### config.mk
export PLATFORM = asap7
export DESIGN_NAME = mem_arbiter_flat
export DESIGN_NICKNAME = d
export VERILOG_FILES = /design/src/rtl/mem_arbiter_if.sv /design/src/rtl/mem_arbiter.sv /design/src/flat_wrapper.sv
export SDC_FILE = /design/constraint.sdc
export NUM_CORES = 1
export LEC_CHECK = 0
export BUFFER_PORTS_ARGS = -buffer_cell BUFx4_ASAP7_75t_R
export CORE_MARGIN = 1
export CORE_UTILIZATION = 45
export CORNER = BC
export CTS_BUF_LIST = BUFx4_ASAP7_75t_R BUFx8_ASAP7_75t_R
export DETAILED_ROUTE_END_ITERATION = 10
export HOLD_SLACK_MARGIN = 8.0
export PLACE_DENSITY = 0.75
export SLEW_MARGIN = 20
export SYNTH_ARGS = -nofsm -noshare
export SYNTH_HDL_FRONTEND = slang
export SYNTH_HIERARCHICAL = 1
export SYNTH_MINIMUM_KEEP_SIZE = 0
export SYNTH_SLANG_ARGS = --single-unit
### constraint.sdc
# times in ps, capacitances in fF
create_clock -name clk -period 240 [get_ports clk]
set_input_delay 24 -clock clk [delete_from_list [all_inputs] [get_ports clk]]
set_output_delay 24 -clock clk [all_outputs]
set_load 5 [all_outputs]
### src/rtl/mem_arbiter_if.sv
// Bus bundle between the two memory requesters, the arbiter and the data memory.
// slave = the arbiter's view, master = the requester/memory side.
interface mem_arbiter_if #(
    parameter int AW = 6,
    parameter int DW = 16
);
    logic          flush;

    logic          a_req;
    logic          a_we;
    logic [AW-1:0] a_addr;
    logic [DW-1:0] a_wdata;
    logic          a_gnt;
    logic          a_rvalid;
    logic [DW-1:0] a_rdata;

    logic          b_req;
    logic          b_we;
    logic [AW-1:0] b_addr;
    logic [DW-1:0] b_wdata;
    logic          b_gnt;
    logic          b_rvalid;
    logic [DW-1:0] b_rdata;

    logic          mem_en;
    logic          mem_we;
    logic [AW-1:0] mem_addr;
    logic [DW-1:0] mem_wdata;
    logic [DW-1:0] mem_rdata;

    logic [15:0]   conflicts;

    modport slave (
        input  flush,
        input  a_req, a_we, a_addr, a_wdata,
        output a_gnt, a_rvalid, a_rdata,
        input  b_req, b_we, b_addr, b_wdata,
        output b_gnt, b_rvalid, b_rdata,
        output mem_en, mem_we, mem_addr, mem_wdata,
        input  mem_rdata,
        output conflicts
    );

    modport master (
        output flush,
        output a_req, a_we, a_addr, a_wdata,
        input  a_gnt, a_rvalid, a_rdata,
        output b_req, b_we, b_addr, b_wdata,
        input  b_gnt, b_rvalid, b_rdata,
        input  mem_en, mem_we, mem_addr, mem_wdata,
        output mem_rdata,
        input  conflicts
    );
endinterface

### src/rtl/mem_arbiter.sv
// Two-port single-memory arbiter: pipeline port A has priority, debug port B
// is promoted after MAX_WAIT denied cycles. Read data returns one cycle later.

// Per-port read return: one-stage read tag plus held read data.
module mem_arbiter_rport #(
    parameter int DW = 16
) (
    input  logic          clk,
    input  logic          rst,
    input  logic          issue,
    input  logic          kill,
    input  logic [DW-1:0] mem_rdata,
    output logic          rvalid,
    output logic [DW-1:0] rdata
);
    logic          tag;
    logic [DW-1:0] hold;

    always_ff @(posedge clk) begin
        if (rst) begin
            tag  <= 1'b0;
            hold <= '0;
        end else begin
            tag  <= issue;
            hold <= rdata;
        end
    end

    // A response landing in a reset or kill cycle is dropped, not delayed.
    always_comb begin
        rvalid = tag && !kill && !rst;
        rdata  = hold;
        if (rst)
            rdata = '0;
        else if (rvalid)
            rdata = mem_rdata;
    end
endmodule

module mem_arbiter #(
    parameter int AW       = 6,
    parameter int DW       = 16,
    parameter int MAX_WAIT = 3
) (
    input  logic          clk,
    input  logic          rst,
    mem_arbiter_if.slave  bus
);
    localparam int NP = 2;
    localparam int PA = 0;
    localparam int PB = 1;
    localparam logic [3:0] WAIT_MAX = 4'(MAX_WAIT);

    typedef struct packed {
        logic          we;
        logic [AW-1:0] addr;
        logic [DW-1:0] wdata;
    } cmd_t;

    cmd_t [NP-1:0]          cmd;
    cmd_t                   mem_cmd;
    logic [NP-1:0]          req;
    logic [NP-1:0]          gnt;
    logic [NP-1:0]          cancel;
    logic [NP-1:0]          issue_rd;
    logic [NP-1:0]          rvalid;
    logic [NP-1:0][DW-1:0]  rdata;

    logic [3:0]             b_wait;
    logic                   b_force;
    logic [15:0]            conflicts_q;

    assign req       = {bus.b_req, bus.a_req};
    assign cmd[PA]   = {bus.a_we, bus.a_addr, bus.a_wdata};
    assign cmd[PB]   = {bus.b_we, bus.b_addr, bus.b_wdata};
    // flush only ever cancels pipeline reads; debug traffic is untouched.
    assign cancel    = {1'b0, bus.flush};

    always_comb begin
        b_force = req[PB] && (b_wait == WAIT_MAX);
        gnt     = '0;
        if (!rst) begin
            gnt[PA] = req[PA] && !b_force;
            gnt[PB] = req[PB] && (b_force || !req[PA]);
        end
    end

    always_comb begin
        mem_cmd = '0;
        if (gnt[PA])
            mem_cmd = cmd[PA];
        else if (gnt[PB])
            mem_cmd = cmd[PB];
    end

    assign bus.a_gnt     = gnt[PA];
    assign bus.b_gnt     = gnt[PB];
    assign bus.mem_en    = |gnt;
    assign bus.mem_we    = mem_cmd.we;
    assign bus.mem_addr  = mem_cmd.addr;
    assign bus.mem_wdata = mem_cmd.wdata;

    // Starvation counter for B; a withdrawn B request forfeits its waiting time.
    always_ff @(posedge clk) begin
        if (rst)
            b_wait <= 4'd0;
        else if (!req[PB] || gnt[PB])
            b_wait <= 4'd0;
        else if (b_wait != WAIT_MAX)
            b_wait <= b_wait + 4'd1;
    end

    always_ff @(posedge clk) begin
        if (rst)
            conflicts_q <= 16'd0;
        else if (req[PA] && req[PB] && (conflicts_q != 16'hFFFF))
            conflicts_q <= conflicts_q + 16'd1;
    end

    assign bus.conflicts = rst ? 16'd0 : conflicts_q;

    for (genvar p = 0; p < NP; p++) begin : g_port
        assign issue_rd[p] = gnt[p] && !cmd[p].we && !cancel[p];

        mem_arbiter_rport #(.DW(DW)) u_rport (
            .clk       (clk),
            .rst       (rst),
            .issue     (issue_rd[p]),
            .kill      (cancel[p]),
            .mem_rdata (bus.mem_rdata),
            .rvalid    (rvalid[p]),
            .rdata     (rdata[p])
        );
    end

    assign bus.a_rvalid = rvalid[PA];
    assign bus.a_rdata  = rdata[PA];
    assign bus.b_rvalid = rvalid[PB];
    assign bus.b_rdata  = rdata[PB];

    a_gnt_onehot: assert property (@(posedge clk) !(gnt[PA] && gnt[PB]));
    a_wait_bound: assert property (@(posedge clk) disable iff (rst) b_wait <= WAIT_MAX);
    a_no_cmd_rst: assert property (@(posedge clk) rst |-> !bus.mem_en && !bus.mem_we);
endmodule

### src/flat_wrapper.sv
// flat-port wrapper written by rule: the top's interface ports become plain ports
module mem_arbiter_flat 
#(
    parameter int AW       = 6,
    parameter int DW       = 16,
    parameter int MAX_WAIT = 3
)
  (clk, rst, bus_flush, bus_a_req, bus_a_we, bus_a_addr, bus_a_wdata, bus_a_gnt, bus_a_rvalid, bus_a_rdata, bus_b_req, bus_b_we, bus_b_addr, bus_b_wdata, bus_b_gnt, bus_b_rvalid, bus_b_rdata, bus_mem_en, bus_mem_we, bus_mem_addr, bus_mem_wdata, bus_mem_rdata, bus_conflicts);
  mem_arbiter_if #(.AW(AW), .DW(DW)) bus_i ();
  input  logic clk;
  input  logic rst;
  input wire logic [$bits(bus_i.flush)-1:0] bus_flush;
  input wire logic [$bits(bus_i.a_req)-1:0] bus_a_req;
  input wire logic [$bits(bus_i.a_we)-1:0] bus_a_we;
  input wire logic [$bits(bus_i.a_addr)-1:0] bus_a_addr;
  input wire logic [$bits(bus_i.a_wdata)-1:0] bus_a_wdata;
  output wire logic [$bits(bus_i.a_gnt)-1:0] bus_a_gnt;
  output wire logic [$bits(bus_i.a_rvalid)-1:0] bus_a_rvalid;
  output wire logic [$bits(bus_i.a_rdata)-1:0] bus_a_rdata;
  input wire logic [$bits(bus_i.b_req)-1:0] bus_b_req;
  input wire logic [$bits(bus_i.b_we)-1:0] bus_b_we;
  input wire logic [$bits(bus_i.b_addr)-1:0] bus_b_addr;
  input wire logic [$bits(bus_i.b_wdata)-1:0] bus_b_wdata;
  output wire logic [$bits(bus_i.b_gnt)-1:0] bus_b_gnt;
  output wire logic [$bits(bus_i.b_rvalid)-1:0] bus_b_rvalid;
  output wire logic [$bits(bus_i.b_rdata)-1:0] bus_b_rdata;
  output wire logic [$bits(bus_i.mem_en)-1:0] bus_mem_en;
  output wire logic [$bits(bus_i.mem_we)-1:0] bus_mem_we;
  output wire logic [$bits(bus_i.mem_addr)-1:0] bus_mem_addr;
  output wire logic [$bits(bus_i.mem_wdata)-1:0] bus_mem_wdata;
  input wire logic [$bits(bus_i.mem_rdata)-1:0] bus_mem_rdata;
  output wire logic [$bits(bus_i.conflicts)-1:0] bus_conflicts;
  assign bus_i.flush = bus_flush;
  assign bus_i.a_req = bus_a_req;
  assign bus_i.a_we = bus_a_we;
  assign bus_i.a_addr = bus_a_addr;
  assign bus_i.a_wdata = bus_a_wdata;
  assign bus_a_gnt = bus_i.a_gnt;
  assign bus_a_rvalid = bus_i.a_rvalid;
  assign bus_a_rdata = bus_i.a_rdata;
  assign bus_i.b_req = bus_b_req;
  assign bus_i.b_we = bus_b_we;
  assign bus_i.b_addr = bus_b_addr;
  assign bus_i.b_wdata = bus_b_wdata;
  assign bus_b_gnt = bus_i.b_gnt;
  assign bus_b_rvalid = bus_i.b_rvalid;
  assign bus_b_rdata = bus_i.b_rdata;
  assign bus_mem_en = bus_i.mem_en;
  assign bus_mem_we = bus_i.mem_we;
  assign bus_mem_addr = bus_i.mem_addr;
  assign bus_mem_wdata = bus_i.mem_wdata;
  assign bus_i.mem_rdata = bus_mem_rdata;
  assign bus_conflicts = bus_i.conflicts;
  mem_arbiter #(.AW(AW), .DW(DW), .MAX_WAIT(MAX_WAIT)) u_core (.clk(clk), .rst(rst), .bus(bus_i));
endmodule
# == After elaboration in Yosys (flattened, before gate mapping) ==
# Index checks and enable logic that the tools add are counted.
# word_totals
out_inout_bits,76
regBits,54
wordCells,41
input_bits,67
# op_classes
reduce_logical,22
eq_ne,3
n_mux,8
n_addsub,2
# op_table
op,n
two-way mux 16 bit,5
two-way mux 23 bit,2
adder 16 x 1 -> 16 bit (second input constant),1
inequality test 16 bit (second input constant),1
logical AND 1 bit,11
logical NOT 1 bit,7
adder 4 x 1 -> 4 bit (second input constant),1
equality test 4 x 2 -> 1 bit (second input constant),1
inequality test 4 x 2 -> 1 bit (second input constant),1
OR reduction 2 bit,2
logical OR 1 bit,2
two-way mux 2 bit,1

# == Logic depth before layout (Yosys ltp) ==
# Gate-level depths: netlist (run 1).
# logic_depth
depth_word,7
depth_mapped,7
depth_no_buf,5

# == Hierarchy ==
# Netlist (run 1), hierarchy kept.
# by_module_without_submodules
mod,cells_each,seq_area_each_um2,area_per_inst_um2,instances
mem_arbiter_rport,92,4.957,12.320,2
mem_arbiter,182,5.832,21.418,1

# == Least setup slack after synthesis (run 1) ==
# No wires, ideal clock.
# synth_path
path_type,register to output
from,reg u_core.b_wait[0]
to,out bus_mem_addr[1]
required_ps,216.0
path_buffers,2
arrival_time_ps,182.6
path_slack_ps,33.4
stages_incl_launch_ff,6
path_cell_list,DFFHQNx1 OR4x1 OA211x2 BUFx2 BUFx2 AO22x1
# synth_via
elab_cells_between_ends,9
classes_between,1 x eq/ne; 3 x mux; 5 x reduce/logical
# synth_rtl
item,line_no,source
"start, declared",mem_arbiter.sv:69,logic [3:0] b_wait;
"start signal, assigned",mem_arbiter.sv:110,b_wait <= b_wait + 4'd1;
equality test 4 x 2 -> 1 bit,mem_arbiter.sv:80,b_force = req[PB] && (b_wait == WAIT_MAX);
logical AND 1 bit,mem_arbiter.sv:80,
logical NOT 1 bit,mem_arbiter.sv:83,gnt[PA] = req[PA] && !b_force;
logical AND 1 bit,mem_arbiter.sv:83,
two-way mux 2 bit,mem_arbiter.sv:82,if (!rst) begin
net bus_a_gnt,flat_wrapper.sv:17,output wire logic [$bits(bus_i.a_gnt)-1:0] bus_a_gnt;
two-way mux 23 bit,mem_arbiter.sv:90,if (gnt[PA])
"end, declared",flat_wrapper.sv:29,output wire logic [$bits(bus_i.mem_addr)-1:0] bus_mem_addr;
# The timed path passes the listed nets, and every way through them passes these cells.

# == Worst setup path after layout (run 1) ==
# layout_path
from,reg u_core.b_wait[3]
to,out bus_mem_wdata[13]
# layout_via
elab_chain_len,7
elab_cells_between_ends,9
classes_between,1 x eq/ne; 3 x mux; 5 x reduce/logical
# layout_rtl
item,line_no,source
equality test 4 x 2 -> 1 bit (*),mem_arbiter.sv:80,
logical AND 1 bit (*),mem_arbiter.sv:80,
logical OR 1 bit,mem_arbiter.sv:84,gnt[PB] = req[PB] && (b_force || !req[PA]);
logical AND 1 bit,mem_arbiter.sv:84,
two-way mux 2 bit (*),mem_arbiter.sv:82,
two-way mux 23 bit,mem_arbiter.sv:92,else if (gnt[PB])
two-way mux 23 bit (*),mem_arbiter.sv:90,
"end, declared",flat_wrapper.sv:30,output wire logic [$bits(bus_i.mem_wdata)-1:0] bus_mem_wdata;
# Every way passes the cells marked *; elsewhere a longest branch is shown, timed or not.

==> results of run 1 <==
==> cells in the mapped netlist, types with 6 or more instances <==
cell type,n
OA21x2,67
DFFHQNx1,54
NOR2x1,54
AND2x2,28
INVx1,26
AO22x1,23
BUFx2,17
OR3x1,17
OR4x1,13
AND3x1,10
AND2x4,8
BUFx6f,8
OAI21x1,7
NAND2x1,6
==> cell type report <==
class                           count  area [um2]
Sequential cell                    54        15.8
Clock buffer                        6       0.685
Multi-Input combinational cell    263        27.2
Clock inverter                      2       0.146
Tap cell                           74        2.16
Timing Repair Buffer              158        16.6
Inverter                           26        1.15
Tie cell                            2      0.0875
Fill cell                         526        36.5
==> sequential cells by signal, summed over array words and instances (netlist names) <==
signal                      flops
u_core/conflicts_q             16
u_core/g_port.u_rport/hold     32
u_core/b_wait                   4
u_core/g_port.u_rport/tag       2
==> routing by layer <==
metal | global-route usage | wire, um | share of wire | vias to the layer above
M1 | - | - | - | 1546
M2 | 0.189 | 448 | 0.40 | 1924
M3 | 0.153 | 500 | 0.45 | 238
M4 | 0.0511 | 135 | 0.12 | 49
M5 | 0.0165 | 26 | 0.023 | 0
M6 | 0 | 0 | 0 | 0
M7 | 0 | 0 | 0 | -
==> logic make-up after synthesis <==
family,Yosys count
AOI/OAI and AO/OA,109
xor gates and xnor gates,2
buffers and inverters,52
DFF,54
other,1
and+or+nand+nor,148
==> tightest hold or removal path: cells and delay by family <==
kind	cells	cell delay, ps
simple gates	2	26
buf+inv	2	20
==> repair_timing <==
action / in CTS / in global routing
hold buffers: 3 / 1
endpoints found under the hold margin: 4 / 2
setup buffers: 1 / 3
cloned: 1 / 5
pin swaps: 1 / 2
endpoints found under the setup margin: 24 / 55
gates resized for setup: 1 / 45
==> stage by stage <==
stage / setup WS [ps] / util / area, um2
after floorplan: 33.4 / - / 46.1
after global placement: 39.7 / 0.606 / 60.8
after detailed placement: 36.2 / 0.606 / 60.8
after CTS: 0.412 / 0.618 / 62.0
after global routing: -7.27 / 0.636 / 63.8
final: -0.704 / 0.636 / 63.8
==> worst paths after layout <==
path	to	slack (ps)	cells after the start
worst max register to register	u_core/conflicts_q[11]	35	4
worst max-delay path	bus_mem_wdata[13]	-0.7	5
worst min-delay path	u_core/g_port[1].u_rport/tag	12	4
worst min register to register	u_core/conflicts_q[15]	43	1
==> power groups by stage <==
stage	clock network [mW]	logic (mW)	registers [mW]
floorplan	0	0.0632	0.356
detailed placement	0	0.126	0.357
finish	0.187	0.140	0.343
global placement	0	0.126	0.357
global route	0.197	0.144	0.343
CTS	0.189	0.129	0.342
==> results.tsv, run 1 <==
stage	metric	value	unit
outcome	status	finished with violations	
outcome	violations	negative setup slack	
power	ir_drop	3.43	mV
worst_setup_path	cp-end-kind	output pin	
synthesis	synth_adder_area_share	0	
sta	hold_viol	0	
worst_setup_path	cp.required	216	ps
sta	drv_slew	0	
global_routing	track_usage	0.0833	
die	io_pins	143	
sta	worstMarginPinSlew	93.8	ps
worst_setup_path	worstSetupStartpointType	register	
die	initial_core_util	0.459	
worst_setup_path	path_max_fanout	14	
sta	setup_tns	-0.984	ps
drt	num_vias	3757	
min_path	min_path_type	in2reg	
power	p_seq_frac	0.511	
synthesis	synth_xor_area_frac	0.00696	
final_layout	area_growth	38.6	%
place	gp_congestion	0.598	
die	core	100	um2
sta	rsz0062_at_grt	yes	
synthesis	seq_area_frac_synth	0.342	
sta	finalSetupViolations	2	
power	total_leakage_power	45.1	nW
drt	antenna_left	0	
sta	period_minus_slack	241	ps
place	dp_cells	563	
synthesis	synth_top_area_cell	DFFHQNx1	
sta	whs	12.4	ps
run	maxCapViolations	0	
min_path	min-delay-start	bus_b_we	
cts	cts-root-buf	BUFx4	
power	p_sw	0.179	mW
final_layout	layout_commonest_cell	BUFx4	
final_layout	final_cell_mix	BUFx4 (130), OA21x2 (67), NOR2x1 (54)	
cts	cts_sinks	54	
power	power_per_cell_area	10500	mW/mm2
synthesis	synth_ff_type	DFFHQNx1	
synthesis	synth_cell_types	29	
power	clkPwrFrac	0.280	
die	die_h	12.1	um
final_layout	drive_above_1_share	0.571	
final_layout	layout.cells.non_filler	585	
sta	max_freq	4150	MHz
synthesis	async_flop_share	0	
global_routing	grt_overflow	0	
synthesis	synth_comb_area_leader	simple AND/OR/NAND/NOR gates	
worst_setup_path	cp-startpoint	u_core/b_wait[3]	
worst_setup_path	path_delay_family	compound AO/OA/AOI/OAI gates	
sta	maxSlewHeadroom	0.707	
final_layout	n_antenna_cell	0	
global_routing	grt_start_max_net_pins	34	
die	die_x	12.1	um
power	p_int	0.490	mW
cts	cts_tree	done	
die	rows	37	
synthesis	synth_seq_cells	54	
place	portBuffers	142	
synthesis	synth_compound_area_frac	0.268	
global_routing	grt_pass1_wl	1640	um
synthesis	netlist_top_cells_area	DFFHQNx1 (34%), OA21x2 (15%), NOR2x1 (10%), AO22x1 (6.6%), AND2x2 (5.3%)	
drt	drtPass1Iterations	4	
cts	cts_buffers	5	
worst_setup_path	cp_slowest_cell	DFFHQNx1	
power	combPwrFrac	0.209	
cts	clk_latency	45	ps
synthesis	syn_area	46.1	um2
drt	dr.first_iter.drc_count	57	
drt	drcViolationCount	0	
drt	wl_per_cell	1.90	um
synthesis	yosysTopAreaCellShare	0.342	
power	switching_share	0.268	
die	die-area	147	um2
sta	min_period_over_period	1.00	
global_routing	grt_pass1_vias	3575	
cts	clockBufferDepth	2	
final_layout	layout.nets	577	
drt	wl	1110	um
cts	h-tree-depth	2	
sta	timing.final.ws_setup	-0.704	ps
synthesis	synth_simple_gate_area_share	0.303	
worst_setup_path	crit_buf_inv	2	
worst_setup_path	cp.arrival	217	ps
worst_setup_path	critical_path_class	reg2out	
worst_setup_path	max_stage_delay	42	ps
worst_setup_path	r2r-start	u_core/conflicts_q[1]	
synthesis	syn_inst	366	
worst_setup_path	crit_chain	INVx1 > OR4x1 > OA211x2 > AO22x1 > BUFx4	
place	hpwlAfterDp	805	um
cts	clk_pin_slew	21	ps
synthesis	yosys_warnings	35	
drt	vias_per_cell	6.42	
synthesis	syn_area_per_cell	0.126	um2
sta	skew	3.76	ps
power	totalPowerFinal	0.670	mW
No activity file was read; power rests on OpenSTA's default activity.
==> inputs of run 2 (changes only) <==
- ABC_AREA: default -> 1
- PLACE_DENSITY: 0.75 -> 0.72
==> results.tsv, run 2 <==
stage	metric	value	unit
place	portBuffers	142	
worst_setup_path	path_max_fanout	6	
cts	cts_tree	done	
final_layout	area_growth	37.4	%
synthesis	syn_area_per_cell	0.124	um2
worst_setup_path	cp-end-kind	output pin	
place	dpl_cell_area	71.4	um2
worst_setup_path	path_delay_family	simple AND/OR/NAND/NOR gates	
synthesis	netlist_top_cells_area	DFFHQNx1 (28%), NAND2x1 (20%), AOI21x1 (8.8%), NOR2x1 (8.0%), OAI21x1 (7.4%)	
cts	clk_pin_slew	22	ps
final_layout	finalInstanceArea	77.9	um2
final_layout	reg_top3	u_core/g_port.u_rport/hold x32, u_core/conflicts_q x16, u_core/b_wait x4	
synthesis	synth_nets	526	
synthesis	syn_area	56.7	um2
sta	skew	3.12	ps
die	core	124	um2
final_layout	multi_input_area	37.4	um2
worst_setup_path	crit_chain	OR4x1 > OAI21x1 > BUFx3 > AND2x4 > NAND2x1 > NAND2x1 > BUFx6f	
power	ir_drop	5.66	mV
synthesis	yosysMostFrequentCell	NAND2x1	
sta	worstMarginPinSlew	80.1	ps
drt	num_vias	4244	
synthesis	syn_inst	459	
die	io_pins	143	
place	hpwlAfterDp	909	um
drt	wl_per_cell	1.68	um
cts	h-tree-depth	2	
synthesis	synth_cell_types	30	
worst_setup_path	critical_path_class	reg2out	
sta	rsz0062_at_grt	yes	
worst_setup_path	cp.arrival	221	ps
worst_setup_path	max_stage_delay	45	ps
cts	clk_latency	45	ps
place	preCtsSetupSlack	31.1	ps
final_layout	layout.cells.non_filler	712	
power	total_leakage_power	53.7	nW
final_layout	regMostFlops	u_core/g_port.u_rport/hold	
drt	wl	1190	um
final_layout	final_cell_mix	BUFx4 (122), NAND2x1 (108), DFFHQNx1 (54)	
global_routing	track_usage	0.0835	
min_path	min_path_type	in2reg	
drt	dr.first_iter.drc_count	46	
synthesis	ys_top_cells_by_count	NAND2x1 (129), DFFHQNx1 (54), NOR2x1 (52)	
drt	drtPass1Iterations	3	
synthesis	synth_seq_cells	54	
global_routing	grt_overflow	0	
sta	drv_slew	0	
cts	cts_sinks	54	
final_layout	seqCellArea	15.7	um2
worst_setup_path	cp.required	216	ps
sta	timing.final.ws_setup	-5.02	ps
die	die_h	13.2	um
die	die_x	13.2	um
sta	min_period_over_period	1.02	
final_layout	largest_register_ffs	32	
synthesis	yosysTopAreaCellShare	0.278	
sta	maxSlewHeadroom	0.750	
sta	finalSetupViolations	23	
global_routing	grt_pass1_wl	1920	um
final_layout	drive_above_1_share	0.425	
synthesis	async_flop_share	0	
sta	period_minus_slack	245	ps
final_layout	n_antenna_cell	0	
cts	clockBufferDepth	2	
drt	vias_per_cell	5.96	
synthesis	yosys_warnings	35	
power	power_per_cell_area	9290	mW/mm2
synthesis	synth_ff_type	DFFHQNx1	
synthesis	synth_top_area_cell	DFFHQNx1	
global_routing	grt_start_max_net_pins	28	
drt	antenna_left	0	
sta	hold_viol	0	
final_layout	layout.nets	696	
place	gp_congestion	0.533	
worst_setup_path	crit_buf_inv	2	
cts	cts-root-buf	BUFx4	
global_routing	grt_pass1_vias	4256	
die	initial_core_util	0.458	
drt	wl_m4	98	um
die	die-area	175	um2
synthesis	seq_area_frac_synth	0.278	
drt	drcViolationCount	0	
run	maxCapViolations	0	
worst_setup_path	worstSetupStartpointType	register	
place	dp_cells	668	
die	rows	41	
drt	wl_m2	439	um
worst_setup_path	cp_slowest_cell	DFFHQNx1	
outcome	status	finished with violations	
cts	cts_buffers	5	
drt	wl_m3	584	um
final_layout	nFillCells	661	
final_layout	layout_commonest_cell	BUFx4	
sta	max_freq	4080	MHz
outcome	violations	negative setup slack	
worst_setup_path	cpMostUsedCell	NAND2x1	
==> run 2: worst paths after layout <==
check | startpoint | endpoint | slack, ps | cells after the start
worst max-delay path | u_core/b_wait[1] | bus_mem_addr[4] | -5 | 7
worst max register to register | u_core/conflicts_q[1] | u_core/conflicts_q[1] | 33 | 8
worst min register to register | u_core/conflicts_q[15] | u_core/conflicts_q[15] | 41 | 1
worst min-delay path | bus_b_we | u_core/g_port[1].u_rport/tag | 10 | 4
==> run 2: area by class of cell <==
type	instances	area share
multi-input combinational	340	0.479
tap	82	0.0307
timing repair buffer	185	0.252
tie	1	0.000561
inverter	42	0.0243
sequential	54	0.202
clock buffer	6	0.00879
clock inverter	2	0.00187
==> run 2: cells by family (layout without fill, tap and decap cells) <==
family          Yosys count  in the layout  share of synthesized area
simple gates            243            246                      0.434
compound gates           88             88                      0.178
buf+inv                  67            235                     0.0930
flops                    54             54                      0.278
xor+xnor                  6              6                     0.0170
other cells               1              1                   0.000771
==> run 2: metrics by stage <==
| step | util | power (mW) | hold WS (ps) | setup TNS, ps |
|---|---|---|---|---|
| 2_1_floorplan | - | 0.451 | 26.8 | 0 |
| 3_3_place_gp | 0.577 | 0.516 | 40.7 | 0 |
| 3_5_place_dp | 0.577 | 0.517 | 40.7 | 0 |
| 4_1_cts | 0.621 | 0.724 | 8.26 | -130 |
| 5_1_grt | 0.630 | 0.744 | 8.87 | -233 |
| 6_report | 0.630 | 0.724 | 10.2 | -66.7 |
==> run 2: power breakdown <==
part | internal (mW) | switching, mW | total (mW)
clock network | 0.0733 | 0.115 | 0.189
logic | 0.0903 | 0.102 | 0.192
registers | 0.340 | 0.00226 | 0.343
total | 0.504 | 0.220 | 0.724
==> run 2: what timing repair did <==
action / 4_1_cts / 5_1_grt
hold buffers: 20 / 0
setup endpoints to repair: 25 / 37
pin swaps: 12 / 23
setup buffers: 5 / 5
gates resized for setup: 72 / 11
hold endpoints to repair: 35 / 0
cloned: 6 / 0
==> run 2: worst register-to-register path: cells and delay by family (launching register included) <==
family | cells | stage delay [ps]
and+or+nand+nor | 5 | 95
DFF | 1 | 52
buffers and inverters | 1 | 28
AOI/OAI and AO/OA | 2 | 24
==> run 2: metal layers <==
| metal | track usage | part of all wire |
|---|---|---|
| M2 | 0.169 | 0.37 |
| M3 | 0.168 | 0.49 |
| M4 | 0.0400 | 0.082 |
| M5 | 0.0326 | 0.059 |
| M6 | 0 | 0 |
| M7 | 0 | 0 |
